`config.mk`:
```
export PLATFORM = asap7
export DESIGN_NAME = i2c_master_ctrl
export DESIGN_NICKNAME = d
export VERILOG_FILES = /design/src/rtl/i2c_pkg.sv /design/src/rtl/i2c_master_ctrl.sv
export SDC_FILE = /design/constraint.sdc
export NUM_CORES = 1
export LEC_CHECK = 0
export BUFFER_PORTS_ARGS = -buffer_cell BUFx2_ASAP7_75t_R
export CAP_MARGIN = 30
export CORE_MARGIN = 1
export CORE_UTILIZATION = 52
export CORNER = TC
export DETAILED_ROUTE_END_ITERATION = 10
export MAX_ROUTING_LAYER = M5
export PLACE_DENSITY_LB_ADDON = 0.1
export SYNTH_ARGS = -nofsm -noshare
export SYNTH_HDL_FRONTEND = slang
export SYNTH_SLANG_ARGS = --single-unit
export TNS_END_PERCENT = 5
```
`constraint.sdc`:
```
# times in ps, capacitances in fF
create_clock -name CLK -period 830 [get_ports CLK]
set_input_delay 207.5 -clock CLK [delete_from_list [all_inputs] [get_ports CLK]]
set_output_delay 207.5 -clock CLK [all_outputs]
set_load 1 [all_outputs]
```
`src/rtl/i2c_pkg.sv`:
```
// i2c master shared package: FSM state codes,
// bus constants and the address-byte helper.
package i2c_pkg;

  localparam logic [6:0] I2C_DEV_ADDR = 7'h68;
  localparam logic       I2C_RW_WR    = 1'b0;
  localparam logic       I2C_RW_RD    = 1'b1;

  localparam logic [3:0] ST_IDLE   = 4'd0;
  localparam logic [3:0] ST_START  = 4'd1;
  localparam logic [3:0] ST_ADDR_W = 4'd2;
  localparam logic [3:0] ST_ACK_A  = 4'd3;
  localparam logic [3:0] ST_REG    = 4'd4;
  localparam logic [3:0] ST_ACK_R  = 4'd5;
  localparam logic [3:0] ST_WDATA  = 4'd6;
  localparam logic [3:0] ST_ACK_D  = 4'd7;
  localparam logic [3:0] ST_RSTART = 4'd8;
  localparam logic [3:0] ST_ADDR_R = 4'd9;
  localparam logic [3:0] ST_ACK_AR = 4'd10;
  localparam logic [3:0] ST_RDATA  = 4'd11;
  localparam logic [3:0] ST_MNACK  = 4'd12;
  localparam logic [3:0] ST_STOP   = 4'd13;
  localparam logic [3:0] ST_DONE   = 4'd14;

  function automatic logic [7:0] addr_byte(
    input logic [6:0] addr,
    input logic       rw
  );
    return {addr, rw};
  endfunction

endpackage

```
`src/rtl/i2c_master_ctrl.sv`:
```
// i2c register-access master FSM (write / read via repeated START).
// Ports: CLK, RST_n; I_SCL + mid-low/mid-high strobes from the divider;
// I_START/I_RW/I_REG_ADDR/I_WR_DATA request; I_SDA line level;
// O_SDA_LOW/O_SCL_LOW open-drain pulls; O_BUSY, O_DONE, O_ACK_ERR,
// O_RD_DATA status.
module i2c_master_ctrl
  import i2c_pkg::*;
#(
  parameter logic [6:0] DEV_ADDR  = I2C_DEV_ADDR,
  parameter int         BIT_CNT_W = 3
) (
  input  logic       CLK,
  input  logic       RST_n,
  input  logic       I_SCL,
  input  logic       I_RS_PR_SCL,
  input  logic       I_FL_PR_SCL,
  input  logic       I_START,
  input  logic       I_RW,
  input  logic [7:0] I_REG_ADDR,
  input  logic [7:0] I_WR_DATA,
  input  logic       I_SDA,
  output logic       O_SDA_LOW,
  output logic       O_SCL_LOW,
  output logic       O_BUSY,
  output logic       O_DONE,
  output logic       O_ACK_ERR,
  output logic [7:0] O_RD_DATA
);

  localparam logic [BIT_CNT_W-1:0] CNT_LAST = '1;

  logic [3:0]           state;
  logic [3:0]           ack_nxt;
  logic                 is_tx;
  logic                 is_ack;
  logic                 rw_q;
  logic [7:0]           reg_q;
  logic [7:0]           wd_q;
  logic [7:0]           tx_q;
  logic [7:0]           rx_q;
  logic [BIT_CNT_W-1:0] cnt_q;
  logic                 nack_q;
  logic                 scl_en_q;
  logic                 sda_low_q;
  logic                 busy_q;
  logic                 ack_err_q;
  logic [7:0]           rd_q;

  always_comb begin
    is_tx   = 1'b0;
    is_ack  = 1'b0;
    ack_nxt = ST_ACK_D;
    unique case (state)
      ST_ADDR_W: begin
        is_tx   = 1'b1;
        ack_nxt = ST_ACK_A;
      end
      ST_REG: begin
        is_tx   = 1'b1;
        ack_nxt = ST_ACK_R;
      end
      ST_WDATA: begin
        is_tx   = 1'b1;
        ack_nxt = ST_ACK_D;
      end
      ST_ADDR_R: begin
        is_tx   = 1'b1;
        ack_nxt = ST_ACK_AR;
      end
      ST_ACK_A, ST_ACK_R,
      ST_ACK_D, ST_ACK_AR: is_ack = 1'b1;
      default: ack_nxt = ST_ACK_D;
    endcase
  end

  always_ff @(posedge CLK or negedge RST_n) begin
    if (!RST_n) begin
      state     <= ST_IDLE;
      rw_q      <= 1'b0;
      reg_q     <= 8'h00;
      wd_q      <= 8'h00;
      tx_q      <= 8'h00;
      rx_q      <= 8'h00;
      cnt_q     <= '0;
      nack_q    <= 1'b0;
      scl_en_q  <= 1'b0;
      sda_low_q <= 1'b0;
      busy_q    <= 1'b0;
      ack_err_q <= 1'b0;
      rd_q      <= 8'h00;
    end else begin
      // SCL gating latches on at the first mid-low after START
      if (I_RS_PR_SCL && state != ST_IDLE &&
          state != ST_START && state != ST_DONE)
        scl_en_q <= 1'b1;
      if (is_ack && I_RS_PR_SCL)
        sda_low_q <= 1'b0;
      if (is_ack && I_FL_PR_SCL && I_SDA)
        nack_q <= 1'b1;

      unique case (state)
        ST_IDLE: begin
          if (I_START) begin
            rw_q      <= I_RW;
            reg_q     <= I_REG_ADDR;
            wd_q      <= I_WR_DATA;
            busy_q    <= 1'b1;
            ack_err_q <= 1'b0;
            nack_q    <= 1'b0;
            state     <= ST_START;
          end
        end
        ST_START: begin
          if (I_FL_PR_SCL) begin
            sda_low_q <= 1'b1;
            tx_q  <= addr_byte(DEV_ADDR, I2C_RW_WR);
            cnt_q <= '0;
            state <= ST_ADDR_W;
          end
        end
        ST_ADDR_W, ST_REG,
        ST_WDATA, ST_ADDR_R: begin
          if (I_RS_PR_SCL) begin
            sda_low_q <= ~tx_q[7];
            tx_q      <= {tx_q[6:0], 1'b0};
          end
          if (I_FL_PR_SCL) begin
            cnt_q <= cnt_q + 1'b1;
            if (cnt_q == CNT_LAST)
              state <= ack_nxt;
          end
        end
        ST_ACK_A: begin
          if (I_FL_PR_SCL) begin
            tx_q  <= reg_q;
            state <= ST_REG;
          end
        end
        ST_ACK_R: begin
          if (I_FL_PR_SCL) begin
            tx_q  <= wd_q;
            state <= rw_q ? ST_RSTART : ST_WDATA;
          end
        end
        ST_ACK_D: begin
          if (I_FL_PR_SCL)
            state <= ST_STOP;
        end
        ST_ACK_AR: begin
          if (I_FL_PR_SCL)
            state <= ST_RDATA;
        end
        ST_RSTART: begin
          if (I_RS_PR_SCL)
            sda_low_q <= 1'b0;
          if (I_FL_PR_SCL) begin
            sda_low_q <= 1'b1;
            tx_q  <= addr_byte(DEV_ADDR, I2C_RW_RD);
            state <= ST_ADDR_R;
          end
        end
        ST_RDATA: begin
          if (I_RS_PR_SCL)
            sda_low_q <= 1'b0;
          if (I_FL_PR_SCL) begin
            rx_q  <= {rx_q[6:0], I_SDA};
            cnt_q <= cnt_q + 1'b1;
            if (cnt_q == CNT_LAST)
              state <= ST_MNACK;
          end
        end
        ST_MNACK: begin
          if (I_RS_PR_SCL)
            sda_low_q <= 1'b0;
          if (I_FL_PR_SCL)
            state <= ST_STOP;
        end
        ST_STOP: begin
          if (I_RS_PR_SCL)
            sda_low_q <= 1'b1;
          if (I_FL_PR_SCL) begin
            sda_low_q <= 1'b0;
            scl_en_q  <= 1'b0;
            ack_err_q <= nack_q;
            if (rw_q)
              rd_q <= rx_q;
            state <= ST_DONE;
          end
        end
        ST_DONE: begin
          busy_q <= 1'b0;
          state  <= ST_IDLE;
        end
        default: state <= ST_IDLE;
      endcase
    end
  end

  // the strobe term pulls SCL low in the very cycle the first bit is
  // scheduled, so SCL is already low when SDA moves a cycle later
  assign O_SCL_LOW = ~I_SCL &
    (scl_en_q | (I_RS_PR_SCL & is_tx & (state == ST_ADDR_W)));
  assign O_SDA_LOW = sda_low_q;
  assign O_BUSY    = busy_q;
  assign O_DONE    = (state == ST_DONE);
  assign O_ACK_ERR = ack_err_q;
  assign O_RD_DATA = rd_q;

endmodule

```
`asap7_excerpts/config.mk`:
```
# Some lines of asap7/config.mk
# The design's config.mk overrides what is set with ?=.
export DONT_USE_CELLS          = *x1p*_ASAP7* *xp*_ASAP7*
export DONT_USE_CELLS          += SDF* ICG*
export MIN_ROUTING_LAYER       ?= M2
export MIN_CLK_ROUTING_LAYER   ?= M4
export MAX_ROUTING_LAYER       ?= M7
```
`asap7_excerpts/tech.lef`:
```
# Some lines of asap7/lef/asap7_tech_1x_201209.lef
LAYER M2
  TYPE ROUTING ;
  DIRECTION HORIZONTAL ;
  WIDTH 0.018 ;
  PITCH 0.045 0.036 ;
END M2
LAYER M3
  TYPE ROUTING ;
  DIRECTION VERTICAL ;
  PITCH 0.036 ;
  WIDTH 0.018 ;
END M3
LAYER M4
  TYPE ROUTING ;
  DIRECTION HORIZONTAL ;
  PITCH 0.048 ;
  WIDTH 0.024 ;
END M4
LAYER M5
  TYPE ROUTING ;
  DIRECTION VERTICAL ;
  PITCH 0.048 ;
  WIDTH 0.024 ;
END M5
LAYER M6
  TYPE ROUTING ;
  DIRECTION HORIZONTAL ;
  PITCH 0.064 ;
  WIDTH 0.032 ;
END M6
LAYER M7
  TYPE ROUTING ;
  DIRECTION VERTICAL ;
  PITCH 0.064 ;
  WIDTH 0.032 ;
  TYPE ROUTING ;
  DIRECTION VERTICAL ;
END M7
# Some lines of asap7/lef/asap7sc7p5t_28_R_1x_220121a.lef
SITE asap7sc7p5t
  CLASS CORE ;
  SIZE 0.054 BY 0.270 ;
END asap7sc7p5t
```
`asap7_excerpts/setRC.tcl`:
```
# Some lines of asap7/setRC.tcl
# kohm/um and fF/um, for estimates until the routed wires are extracted.
set_layer_rc -layer M2 -resistance 4.62311E-02 -capacitance 1.84542E-01
set_layer_rc -layer M3 -resistance 3.63251E-02 -capacitance 1.53955E-01
set_layer_rc -layer M4 -resistance 2.03083E-02 -capacitance 1.89434E-01
set_layer_rc -layer M5 -resistance 1.93005E-02 -capacitance 1.71593E-01
set_layer_rc -layer M6 -resistance 1.18619E-02 -capacitance 1.76146E-01
set_layer_rc -layer M7 -resistance 1.25311E-02 -capacitance 1.47030E-01
set_wire_rc -signal -resistance 3.23151E-02 -capacitance 1.73323E-01
set_wire_rc -clock -resistance 5.13971E-02 -capacitance 1.44549E-01
```
`asap7_excerpts/cells.lib`:
```
/* An excerpt, not the whole library; the values are those that the flow read. Cells: for some kinds
   of gate, the type with the most instances after synthesis of the first run. Some cells of the
   worst setup path after synthesis of the first run are included. Some of that path's arcs have
   their delay table, in full. Further tables are examples, with their first few index points only.
   All files have the units and conditions of the first. Other cells, attributes and tables are
   omitted. */
/* asap7/lib/NLDM/asap7sc7p5t_AO_RVT_TT_nldm_211120.lib.gz */
library (asap7sc7p5t_AO_RVT_TT_nldm_211120) {
  delay_model : table_lookup;
  capacitive_load_unit (1,ff);
  leakage_power_unit : "1pW";
  time_unit : "1ps";
  voltage_unit : "1V";
  input_threshold_pct_fall : 50;
  input_threshold_pct_rise : 50;
  nom_temperature : 25;
  nom_voltage : 0.7;
  output_threshold_pct_fall : 50;
  output_threshold_pct_rise : 50;
  slew_lower_threshold_pct_fall : 10;
  slew_lower_threshold_pct_rise : 10;
  slew_upper_threshold_pct_fall : 90;
  slew_upper_threshold_pct_rise : 90;
  operating_conditions (PVT_0P7V_25C) {
    process : 1;
    temperature : 25;
    voltage : 0.7;
  }
  lu_table_template (delay_template_7x7_x1) {
    variable_1 : input_net_transition;
    variable_2 : total_output_net_capacitance;
  }
  power_lut_template (power_template_7x7_x1) {
    variable_1 : input_transition_time;
    variable_2 : total_output_net_capacitance;
  }
  cell (AO21x1_ASAP7_75t_R) {
    area : 0.08748;
    leakage_power () {
      value : 121.333;
    }
    pin (Y) {
      direction : output;
      function : "(A1 * A2) + (B)";
      max_capacitance : 46.08;
      internal_power () {
        related_pin : "B";
        when : "(!A1 * !A2)";
        rise_power (power_template_7x7_x1) {
          index_1 ("5, 10, 20");
          index_2 ("0.72, 1.44");
          values ( \
            "0.101072, 0.105126", \
            "0.096912, 0.100737", \
            "0.092836, 0.0960597" \
          );
        }
      }
    }
    pin (A1) {
      direction : input;
      capacitance : 0.556025;
    }
    pin (A2) {
      direction : input;
      capacitance : 0.57002;
    }
    pin (B) {
      direction : input;
      capacitance : 0.570737;
    }
  }
  cell (AOI21x1_ASAP7_75t_R) {
    area : 0.11664;
    pin (Y) {
      direction : output;
      function : "(!A1 * !B) + (!A2 * !B)";
      max_capacitance : 23.04;
      timing () {
        related_pin : "A2";
        timing_sense : negative_unate;
        timing_type : combinational;
        cell_rise (delay_template_7x7_x1) {
          index_1 ("5, 10, 20, 40, 80, 160, 320");
          index_2 ("0.36, 0.72, 1.44, 2.88, 5.76, 11.52, 23.04");
          values ( \
            "8.81627, 10.2534, 13.0825, 18.6841, 29.846, 52.1161, 96.6249", \
            "10.205, 11.6247, 14.4887, 20.0967, 31.2791, 53.5571, 98.0454", \
            "12.4691, 14.1163, 17.1697, 22.8172, 33.9947, 56.2696, 100.784", \
            "15.6743, 17.6764, 21.3561, 27.8388, 39.3208, 61.6117, 106.311", \
            "20.0445, 22.7222, 27.3163, 35.4464, 48.9634, 72.4076, 117.14", \
            "26.1347, 29.6034, 35.6474, 46.218, 63.007, 91.2883, 138.723", \
            "35.3782, 39.8761, 47.9934, 61.3944, 83.2175, 118.549, 175.997" \
          );
        }
      }
    }
    pin (A1) {
      direction : input;
      capacitance : 1.11252;
    }
    pin (A2) {
      direction : input;
      capacitance : 0.963289;
    }
    pin (B) {
      direction : input;
      capacitance : 1.13437;
    }
  }
}
/* asap7/lib/NLDM/asap7sc7p5t_INVBUF_RVT_TT_nldm_220122.lib.gz */
library (asap7sc7p5t_INVBUF_RVT_TT_nldm_211120) {
  lu_table_template (delay_template_7x7_x1) {
    variable_1 : input_net_transition;
    variable_2 : total_output_net_capacitance;
  }
  cell (INVx1_ASAP7_75t_R) {
    area : 0.04374;
    leakage_power () {
      value : 51.1588;
    }
    pin (Y) {
      direction : output;
      function : "!A";
      max_capacitance : 46.08;
      timing () {
        related_pin : "A";
        timing_sense : negative_unate;
        timing_type : combinational;
        cell_fall (delay_template_7x7_x1) {
          index_1 ("5, 10, 20, 40, 80, 160, 320");
          index_2 ("0.72, 1.44, 2.88, 5.76, 11.52, 23.04, 46.08");
          values ( \
            "6.00518, 8.39622, 13.0781, 22.4237, 41.1426, 78.379, 153.031", \
            "7.71302, 10.1596, 14.8368, 24.1492, 42.761, 80.0613, 154.617", \
            "10.1061, 13.3743, 18.4017, 27.697, 46.399, 83.5346, 158.105", \
            "13.269, 17.8226, 24.5832, 35.049, 53.655, 90.7296, 165.181", \
            "17.3575, 23.7179, 33.1966, 47.1425, 68.0362, 105.158, 179.514", \
            "22.5185, 31.2389, 44.3655, 63.7283, 92.1292, 134.491, 208.906", \
            "28.6074, 40.4989, 58.5851, 85.3283, 124.678, 182.428, 267.697" \
          );
        }
      }
    }
    pin (A) {
      direction : input;
      capacitance : 0.619928;
    }
  }
}
/* asap7/lib/NLDM/asap7sc7p5t_SEQ_RVT_TT_nldm_220123.lib */
library (asap7sc7p5t_SEQ_RVT_TT_nldm_220123) {
  power_lut_template (passive_power_template_7x1) {
    variable_1 : input_transition_time;
  }
  cell (DFFASRHQNx1_ASAP7_75t_R) {
    area : 0.37908;
    leakage_power () {
      value : 288.555;
    }
    pin (QN) {
      direction : output;
      function : "IQN";
      max_capacitance : 46.08;
    }
    pin (CLK) {
      direction : input;
      capacitance : 0.462899;
      internal_power () {
        when : "(!D * !RESETN * !SETN * !QN)";
        rise_power (passive_power_template_7x1) {
          index_1 ("5, 10, 20");
          values ( \
            "0.267014, 0.264108, 0.259228" \
          );
        }
      }
    }
    pin (D) {
      direction : input;
      capacitance : 0.561679;
    }
    pin (RESETN) {
      direction : input;
      capacitance : 0.73979;
    }
    pin (SETN) {
      direction : input;
      capacitance : 1.07945;
    }
    ff (IQN,IQNN) {
      clear : "!SETN";
      clocked_on : "CLK";
      next_state : "!D";
      preset : "!RESETN";
    }
  }
}
/* asap7/lib/NLDM/asap7sc7p5t_SIMPLE_RVT_TT_nldm_211120.lib.gz */
library (asap7sc7p5t_SIMPLE_RVT_TT_nldm_211120) {
  lu_table_template (delay_template_7x7_x1) {
    variable_1 : input_net_transition;
    variable_2 : total_output_net_capacitance;
  }
  cell (AND2x2_ASAP7_75t_R) {
    area : 0.08748;
    pin (Y) {
      direction : output;
      function : "(A * B)";
      max_capacitance : 92.16;
      timing () {
        related_pin : "B";
        timing_sense : positive_unate;
        timing_type : combinational;
        cell_rise (delay_template_7x7_x1) {
          index_1 ("5, 10, 20, 40, 80, 160, 320");
          index_2 ("1.44, 2.88, 5.76, 11.52, 23.04, 46.08, 92.16");
          values ( \
            "19.3874, 22.9997, 29.2926, 41.028, 63.9819, 109.645, 200.823", \
            "21.042, 24.6474, 30.9179, 42.684, 65.5665, 111.298, 202.421", \
            "24.0901, 27.6689, 33.958, 45.7099, 68.6626, 114.338, 205.529", \
            "29.1856, 32.8519, 39.2134, 50.9233, 73.883, 119.549, 210.757", \
            "35.9253, 39.6315, 46.0417, 57.8838, 80.9535, 126.654, 217.862", \
            "44.7857, 48.6958, 55.1477, 66.9493, 90.0904, 136.087, 227.247", \
            "55.5272, 59.9823, 66.7524, 78.5316, 101.355, 147.208, 238.648" \
          );
        }
      }
    }
    pin (A) {
      direction : input;
      capacitance : 0.483326;
    }
    pin (B) {
      direction : input;
      capacitance : 0.526322;
    }
  }
}
```
# The excerpt's cells in the synthesized netlist of the first run
[synth_cell_usage]
columns = ["cell_type", "count", "area_um2"]
rows = [
  ["DFFASRHQNx1", 53, 20.091],
  ["AO21x1", 27, 2.362],
  ["INVx1", 24, 1.050],
  ["AOI21x1", 20, 2.333],
  ["AND2x2", 20, 1.750],
  ["types not in the excerpt (30)", 135, 14.449],
  ["all cells", 279, 42.034],
]

# Cell delays on the worst setup path before layout of the first run
# OpenSTA, ideal clock, no wires.
[synth_launch]
path_kind = "input to output"
input_arrival_ps = 207.5
[synth_arcs]
columns = ["cell_type", "arc", "edge_in_out", "input_slew_ps", "load_cap_fF", "cell_delay_ps", "out_arrival_ps"]
rows = [
  ["AND2x2", "B->Y", "rise->rise", 0.0, 1.01, 16.7, 224.2],
  ["AND4x1", "D->Y", "rise->rise", 10.0, 0.62, 29.9, 254.1],
  ["INVx1", "A->Y", "rise->fall", 14.1, 0.96, 9.6, 263.7],
  ["AOI21x1", "A2->Y", "fall->rise", 10.3, 1.00, 12.8, 276.5],
]
[synth_path_end]
arrival_time_ps = 276.5
t_required_ps = 622.5
path_slack_ps = 346.0

==> reports/metrics.cfg, run 1 <==
[drt]
drc=0
drt_iter0_markers=98
routed_wl_um=702
dr_wl_m3_um=337
viasPerCell=6.52
ant_nets=0
wl_per_cell_um=1.65
firstDrtPassIters=2
highest_layer=M5
m4_length_um=49
wl_m2_um=295
vias=2769

[global_routing]
grt_pass1_vias=2583
grt_usage_pct=9.70
gr-total-overflow=0
grt_pass1_wl_um=1210
grt_start_max_net_pins=54

[synth]
synthCells=279
synth-seq-area-share_pct=47.8
ys_warn_count=1
synth_top_area_share_pct=47.8
ys_ff_latch=53
yosys.area.top_type=DFFASRHQNx1
synth_commonest_cells=DFFASRHQNx1, AO21x1, INVx1
synthArstFlopShare_pct=100
synthTopCellsByArea=DFFASRHQNx1, AO21x1, AOI21x1
avgSynthCellArea_um2=0.151
synth.cell_area_um2=42.0
yosysUniqueCellTypes=35
yosysMostFrequentCell=DFFASRHQNx1
synthFlopType=DFFASRHQNx1

[timing]
setup_violations=0
skew_ps=6.54
rsz0062_at_grt=false
tns_ps=0
max-slew-margin-rel_pct=26.0
slew_violations=0
fin_crit_ps=535
hold_violations=0
fin_crit_sh_pct=64.4
fmax_mhz=1870
tightest_slew_ps=237

[die]
num_rows=33
core_um2=79.9
die_y_um=11.0
boundaryPins=37
die_x_um=11.0
die_area_um2=121
start_util_pct=52.6

[finish]
final_cells=425
drive_gt1_share_pct=29.8
diodes=0
fillers=459
syn_to_final_growth_pct=14.0
nets=383

[clocking]
cts_max_level=2
cts_resized=0
cts_tree=built
numClockSinks=53
cts_hold_buffers=0
cts_setup_buffers=0
clock-root-buffer=BUFx2
cts_made_buffers=5
clock_latency_ps=59
clk_pin_slew_worst_paths_ps=48
clockBufferDepth=2

[critical_path]
rr_worst_depth=5
reg2reg_to=nack_q$_DFF_PN0_
critical_path.max_stage_delay_ps=31
worstSetupEndpointType=output pin
r2r_setup_slack_ps=438
critPathMaxFanout=6
path_cells=BUFx2 > AND2x2 > AND4x1 > INVx1 > AOI21x1 > BUFx2
rr_startpoint=state[0]$_DFFE_PN0P_
crit_top_cell=BUFx2
worst-endpoint-required_ps=623
crit_type=input port to output pin
worstPathArrival_ps=327
crit_slowest_cell=AND4x1
start_kind=input port

[place]
placed_cells=418
port_buffers=36
dp_hpwl_um=489
gp_congestion=0.599

[worst_hold_path]
worstHoldPathCells=1
min_to=tx_q[5]$_DFFE_PN0P_
min-delay-start=tx_q[5]$_DFFE_PN0P_
min_path_type=flop to flop

[run_status]
status=finished, final reports clean

[pwr]
seqPwrFrac_pct=42.6
p_sw_uw=156
power-per-cell-area_nw_per_um2=8010
peakVddDrop_uv=1660
power_frac_clock_pct=8.3
p_comb_share_pct=49.1
p_sw_share_pct=40.6
intPower_uw=228
leakagePower_uw=0.0304

[flow_run]
timing.max_cap.violations=0

## worst max-delay path by stage
stage / cells past startpoint / end / from / slack, ps
5_1_grt: 5 / O_SCL_LOW / state[1]$_DFFE_PN0P_ / 285
4_1_cts: 6 / O_SCL_LOW / I_RS_PR_SCL / 295
3_3_place_gp: 6 / O_SCL_LOW / I_RS_PR_SCL / 296
3_5_place_dp: 6 / O_SCL_LOW / I_RS_PR_SCL / 295
6_report: 6 / O_SCL_LOW / I_RS_PR_SCL / 295
2_1_floorplan: 4 / O_SCL_LOW / I_RS_PR_SCL / 346
## layout by cell type (no fill, tap or decap), types with 2 or more instances in the layout
master,n
AND2x2,20
AND2x4,2
AND3x1,13
AO21x1,27
AO221x1,2
AO32x1,2
AOI21x1,20
AOI22x1,3
BUFx2,41
DFFASRHQNx1,53
INVx1,24
INVx3,2
NAND2x1,15
NOR2x1,22
NOR2x2,2
OA211x2,3
OA21x2,19
OA222x2,9
OAI21x1,7
OR2x2,3
OR3x1,5
TIEHIx1,53
## kinds of logic (layout without fill, tap and decap cells)
| family | Yosys count | after routing | synth area share (%) |
|---|---|---|---|
| AOI/OAI and AO/OA | 96 | 96 | 26.3 |
| xor gates and xnor gates | 1 | 1 | 0.382 |
| buffers and inverters | 41 | 69 | 6.35 |
| DFF | 53 | 53 | 47.8 |
| other | 1 | 53 | 0.104 |
| and+or+nand+nor | 87 | 87 | 19.1 |
## area by class of cell
class / count / area [um^2] / area share (%)
timing repair buffer: 36 / 2.62 / 5.47
tie: 53 / 2.32 / 4.84
sequential: 53 / 20.1 / 41.9
tap: 66 / 1.92 / 4.01
multi-input combinational: 184 / 19.2 / 40.1
inverter: 26 / 1.20 / 2.49
clock inverter: 2 / 0.190 / 0.395
clock buffer: 5 / 0.365 / 0.760
## through the flow
stage | total power (uW) | hold WS [ps] | instance area [um^2] | setup slack, ps | util [%]
floorplan | 337 | 55.1 | 44.3 | 346 | -
global placement | 352 | 56.9 | 47.4 | 296 | 59.3
finish | 384 | 54.8 | 47.9 | 295 | 60.0
CTS | 385 | 55.2 | 47.9 | 295 | 60.0
detailed placement | 354 | 57.6 | 47.4 | 295 | 59.3
global route | 400 | 57.4 | 47.9 | 285 | 60.0
## per-layer routing
metal,track usage (%),vias up
M7,-,-
M6,-,0
M5,1.89,0
M4,2.05,22
M3,14.2,132
M2,18.3,1548
M1,-,1067
## registers in the layout, indices dropped and copies added (netlist names)
name       flops
wd_q           8
scl_en_q       1
cnt_q          3
rx_q           8
O_RD_DATA      8
state          4
reg_q          8
O_ACK_ERR      1
O_SDA_LOW      1
O_BUSY         1
rw_q           1
nack_q         1
tx_q           8
## power groups by stage
stage | sequential, uW | clock, uW | combinational [uW]
floorplan | 148 | 0 | 189
global placement | 166 | 0 | 186
detailed placement | 166 | 0 | 188
CTS | 163 | 32.8 | 188
global route | 167 | 34.9 | 198
finish | 164 | 32.0 | 188
## critical path: cells and delay by family
| kind | cells | cell delay, ps |
|---|---|---|
| AND/OR/NAND/NOR | 2 | 56 |
| buffers and inverters | 3 | 52 |
| AO/OA/AOI/OAI | 1 | 11 |
No activity file was read; power rests on OpenSTA's default activity.
==> inputs of run 2 (changes only) <==
==> constraint.sdc (replaced) <==
# times in ps, capacitances in fF
create_clock -name CLK -period 429 [get_ports CLK]
set_input_delay 107.25 -clock CLK [delete_from_list [all_inputs] [get_ports CLK]]
set_output_delay 107.25 -clock CLK [all_outputs]
set_load 1 [all_outputs]
==> run 2 against run 1 <==
  * Routed wire length up 0.85%
  * Final area increased by 1.8%
  * Global-route usage increased by 0.12 points
  * Via count up 1.8%
  * Flip-flop and latch count unchanged
  * Die area unchanged
  * Critical path type is now flop to output pin
  * Largest cell class unchanged
  * Highest routed layer unchanged
==> reports/metrics.cfg, run 2 (synthesis results as in run 1) <==
[die]
start_util_pct=52.6  ; unchanged
die_area_um2=121  ; unchanged
die_x_um=11.0  ; unchanged
die_y_um=11.0  ; unchanged
boundaryPins=37  ; unchanged
core_um2=79.9  ; unchanged
num_rows=33  ; unchanged

[clocking]
cts_setup_buffers=0  ; unchanged
clock-root-buffer=BUFx2
cts_max_level=2  ; unchanged
cts_tree=built
numClockSinks=53  ; unchanged
cts_hold_buffers=0  ; unchanged
cts_resized=0  ; unchanged
clk_pin_slew_worst_paths_ps=52  ; +5 ps
clock_latency_ps=62  ; +3 ps
cts_made_buffers=5  ; unchanged
clockBufferDepth=2  ; unchanged

[critical_path]
path_cells=INVx1 > AND4x1 > INVx1 > AOI21x1 > BUFx2
r2r_setup_slack_ps=79  ; -359 ps
crit_type=flop to output pin
crit_family=flip-flops
crit_cells=5  ; -1
start_kind=flop
critPathMaxFanout=10  ; +4
worst-endpoint-required_ps=322  ; -301 ps
crit_buf_inv=3  ; unchanged
rr_worst_depth=5  ; unchanged
crit_top_cell=INVx1
reg2reg_to=O_RD_DATA[3]$_DFFE_PN0P_
worstSetupEndpointType=output pin
crit_slowest_cell=DFFASRHQNx1
critical_path.max_stage_delay_ps=105  ; +74 ps
worstPathArrival_ps=295  ; -33 ps
rr_startpoint=state[3]$_DFFE_PN0P_

[drt]
wl_per_cell_um=1.64  ; -0.78%
drc=0  ; unchanged
drt_iter0_markers=79  ; -19%
firstDrtPassIters=2  ; unchanged
vias=2819  ; +1.8%
routed_wl_um=708  ; +0.85%
viasPerCell=6.53  ; +0.16%
ant_nets=0  ; unchanged

[timing]
max-slew-margin-rel_pct=24.7  ; -1.3 points
whs_ps=54.2  ; -0.624 ps
hold_violations=0  ; unchanged
tightest_slew_ps=241  ; +4.09 ps
fin_crit_sh_pct=93.7
rsz0062_at_grt=false
setup_violations=0  ; unchanged
slew_violations=0  ; unchanged
tns_ps=0  ; unchanged
skew_ps=7.90  ; +1.37 ps
fmax_mhz=2490
fin_crit_ps=402

[finish]
nets=389  ; +1.6%
diodes=0  ; unchanged
drive_gt1_share_pct=31.1  ; +1.3 points
layout_common_cells=DFFASRHQNx1, TIEHIx1, BUFx2
fillers=451  ; -1.7%
seq_area_um2=20.1  ; unchanged
multi_input_area_um2=19.2  ; unchanged
syn_to_final_growth_pct=16.1

[place]
port_buffers=36  ; unchanged
gp_congestion=0.595  ; -0.72%
dp_hpwl_um=517  ; +5.8%

[worst_hold_path]
min-delay-start=tx_q[5]$_DFFE_PN0P_
worstHoldPathCells=1  ; unchanged
min_to=tx_q[5]$_DFFE_PN0P_
min_path_type=flop to flop

[global_routing]
grt_pass1_wl_um=1220  ; +1.5%
gr-total-overflow=0  ; unchanged
grt_usage_pct=9.82  ; +0.12 points
grt_pass1_vias=2652  ; +2.7%
grt_start_max_net_pins=54  ; unchanged

[pwr]
peakVddDrop_uv=3300  ; +98%
power-per-cell-area_nw_per_um2=15600  ; +94%
leakagePower_uw=0.0312  ; +2.8%

[flow_run]
timing.max_cap.violations=0  ; unchanged

[run_status]
status=finished, final reports clean

[run 2: area by class of cell]
class / instances / share of cell area, %
Tap cell: 66 / 3.94
Tie cell: 53 / 4.75
Sequential cell: 53 / 41.2
Timing Repair Buffer: 42 / 6.45
Clock inverter: 3 / 1.08
Clock buffer: 5 / 0.747
Inverter: 26 / 2.45
Multi-Input combinational cell: 184 / 39.4
[run 2: per-layer routing]
layer,vias to the layer above,routed length [um],global-route usage [%]
M1,1080,-,-
M2,1569,286,18.2
M3,150,347,14.8
M4,20,56,1.92
M5,0,17,2.03
M6,0,0,-
M7,-,0,-
[run 2: how the worst max path moves through the flow]
stage	from	to	slack, ps
6_report	state[1]$_DFFE_PN0P_	O_SCL_LOW	27
2_1_floorplan	I_FL_PR_SCL	state[2]$_DFFE_PN0P_	135
3_5_place_dp	I_FL_PR_SCL	state[3]$_DFFE_PN0P_	67
4_1_cts	state[0]$_DFFE_PN0P_	O_SCL_LOW	26
5_1_grt	state[1]$_DFFE_PN0P_	O_SCL_LOW	10
3_3_place_gp	I_FL_PR_SCL	state[3]$_DFFE_PN0P_	73
[run 2: per-stage QoR]
step	setup WS, ps	instance area, um^2	instances	util (%)	total power [uW]
4_1_cts	26.4	48.8	432	61.1	760
5_1_grt	9.72	48.8	432	61.1	790
3_3_place_gp	73.3	47.9	424	60.0	691
6_report	27.0	48.8	432	61.1	759
3_5_place_dp	67.4	47.9	424	60.0	695
2_1_floorplan	135	44.3	331	-	651
[run 2: report_power, final]
group	leakage [uW]	switching [uW]	internal, uW
Clock	0.000722	51.8	17.0
Combinational	0.0211	193	197
Sequential	0.00945	63.6	236
Total	0.0312	309	450
==> inputs of run 3 (changes only) <==
--- a/config.mk
+++ b/config.mk
@@ -10,6 +10,7 @@
 export CORE_MARGIN = 1
 export CORE_UTILIZATION = 52
 export CORNER = TC
+export CTS_CLUSTER_DIAMETER = 5
 export DETAILED_ROUTE_END_ITERATION = 10
 export MAX_ROUTING_LAYER = M5
 export PLACE_DENSITY_LB_ADDON = 0.1
==> constraint.sdc (replaced) <==
# times in ps, capacitances in fF
create_clock -name CLK -period 430 [get_ports CLK]
set_input_delay 107.5 -clock CLK [delete_from_list [all_inputs] [get_ports CLK]]
set_output_delay 107.5 -clock CLK [all_outputs]
set_load 1 [all_outputs]
==> run 3 against run 2 <==
  * Critical path depth is the same
  * Routed wire length decreased by 2.7%
  * Clock power about the same
  * Non-clock buffer count unchanged
  * Clock skew rose by 0.23 ps
  * Count of clock-buffer cells in the layout unchanged
  * Register-to-register slack improved by 5 ps
  * Global-route usage down 0.14 points
  * Hold slack better by 0.39 ps
  * Final area unchanged
  * Worst setup slack lost 0.59 ps
==> reports/metrics.cfg, run 3 (synthesis results as in run 1) <==
[clocking]
clock-root-buffer=BUFx2
clk_pin_slew_worst_paths_ps=56  ; +4 ps
numClockSinks=53  ; unchanged
cts_resized=0  ; unchanged
cts_made_buffers=5  ; unchanged
cts_tree=built
cts_max_level=2  ; unchanged
cts_hold_buffers=0  ; unchanged
clock_latency_ps=63  ; about the same
clockBufferDepth=2  ; unchanged
cts_setup_buffers=0  ; unchanged

[drt]
m4_length_um=59  ; +5.4%
viasPerCell=6.40  ; -2.0%
drt_iter0_markers=101  ; +28%
dr_wl_m3_um=325  ; -6.3%
drc=0  ; unchanged
wl_per_cell_um=1.59  ; -2.7%
firstDrtPassIters=4  ; +2
ant_nets=0  ; unchanged
routed_wl_um=689  ; -2.7%
wl_m2_um=285  ; -0.35%
vias=2763  ; -2.0%

[global_routing]
grtUsagem2_pct=17.5  ; -0.68 points
grtUsagem4_pct=2.48  ; +0.56 points
busiest_layer=M2
grt_pass1_vias=2701  ; +1.8%
gr-total-overflow=0  ; unchanged
grt_pass1_wl_um=1200  ; -2.0%
grt_usage_pct=9.67  ; -0.14 points
grt_start_max_net_pins=54  ; unchanged
use_m3_pct=14.5  ; -0.28 points

[die]
die_y_um=11.0  ; unchanged
boundaryPins=37  ; unchanged
die_x_um=11.0  ; unchanged
num_rows=33  ; unchanged
die_area_um2=121  ; unchanged
start_util_pct=52.6  ; unchanged
core_um2=79.9  ; unchanged

[critical_path]
crit_buf_inv=3  ; unchanged
critPathMaxFanout=10  ; unchanged
crit_top_cell=INVx1
crit_family=flip-flops
worst-endpoint-required_ps=323  ; about the same
start_kind=flop
critical_path.max_stage_delay_ps=107  ; +2 ps
path_cells=INVx1 > AND4x1 > INVx1 > AOI21x1 > BUFx2
r2r_setup_slack_ps=84  ; +5 ps
crit_slowest_cell=DFFASRHQNx1
crit_type=flop to output pin
worstPathArrival_ps=296  ; about the same
worstSetupEndpointType=output pin

[timing]
fmax_mhz=2480
setup_violations=0  ; unchanged
max-slew-margin-rel_pct=27.3  ; +2.6 points
tns_ps=0  ; unchanged
fin_crit_ps=404
fin_crit_sh_pct=93.9
slew_violations=0  ; unchanged
rsz0062_at_grt=false
hold_violations=0  ; unchanged
tightest_slew_ps=233  ; -8.40 ps
skew_ps=8.13  ; +0.229 ps

[finish]
final_cells=432  ; unchanged
syn_to_final_growth_pct=16.1  ; unchanged
nets=389  ; unchanged
diodes=0  ; unchanged
layout_common_cells=DFFASRHQNx1, TIEHIx1, BUFx2
drive_gt1_share_pct=31.1  ; unchanged
design_area_um2=48.8  ; unchanged

[pwr]
leakagePower_uw=0.0312  ; unchanged
peakVddDrop_uv=3470  ; +5.1%
power-per-cell-area_nw_per_um2=15500  ; -0.58%
power.total_uw=754  ; -0.58%

[place]
placed_area_um2=47.9  ; unchanged
dp_hpwl_um=510  ; -1.5%
gp_congestion=0.591  ; -0.67%
placed_cells=424  ; unchanged
port_buffers=36  ; unchanged

[run_status]
status=finished, final reports clean

[worst_hold_path]
min_path_type=input port to flop

[flow_run]
timing.max_cap.violations=0  ; unchanged

run 3: worst paths after layout:
| check | from | endpoint | depth (start not counted) |
|---|---|---|---|
| min in group asynchronous | RST_n | cnt_q[1]$_DFFE_PN0P_ | 1 |
| worst max register to register | state[3]$_DFFE_PN0P_ | reg_q[6]$_DFFE_PN0P_ | 7 |
| worst min-delay path | I_WR_DATA[7] | wd_q[7]$_DFFE_PN0P_ | 2 |
| worst min register to register | tx_q[3]$_DFFE_PN0P_ | tx_q[3]$_DFFE_PN0P_ | 1 |
| worst max-delay path | state[1]$_DFFE_PN0P_ | O_SCL_LOW | 5 |
| max in group asynchronous | RST_n | tx_q[0]$_DFFE_PN0P_ | 1 |
run 3: power by group:
group | total [uW] | switching (uW) | internal (uW) | leakage, uW
clock network | 68.6 | 51.7 | 17.0 | 0.000722
logic | 386 | 190 | 196 | 0.0211
registers | 299 | 63.7 | 236 | 0.00945
run 3: cell type report:
| class | count | area (um^2) |
|---|---|---|
| Clock inverter | 3 | 0.525 |
| Multi-Input combinational cell | 184 | 19.2 |
| Inverter | 26 | 1.20 |
| Clock buffer | 5 | 0.365 |
| Sequential cell | 53 | 20.1 |
| Tie cell | 53 | 2.32 |
| Timing Repair Buffer | 42 | 3.15 |
| Tap cell | 66 | 1.92 |
| Fill cell | 462 | 31.1 |
run 3: per-layer routing:
layer	up-vias	share of wire, %
M7	-	0
M6	0	0
M5	0	2.6
M4	24	8.6
M3	145	47
M2	1514	41
M1	1080	-
run 3: stage by stage:
stage          setup slack, ps  utilization [%]  hold slack, ps
2_1_floorplan              136                -            55.1
3_3_place_gp              77.2             60.0            57.0
3_5_place_dp              74.2             60.0            57.8
4_1_cts                   25.2             61.1            53.3
5_1_grt                   13.1             61.1            50.7
6_report                  26.4             61.1            54.6
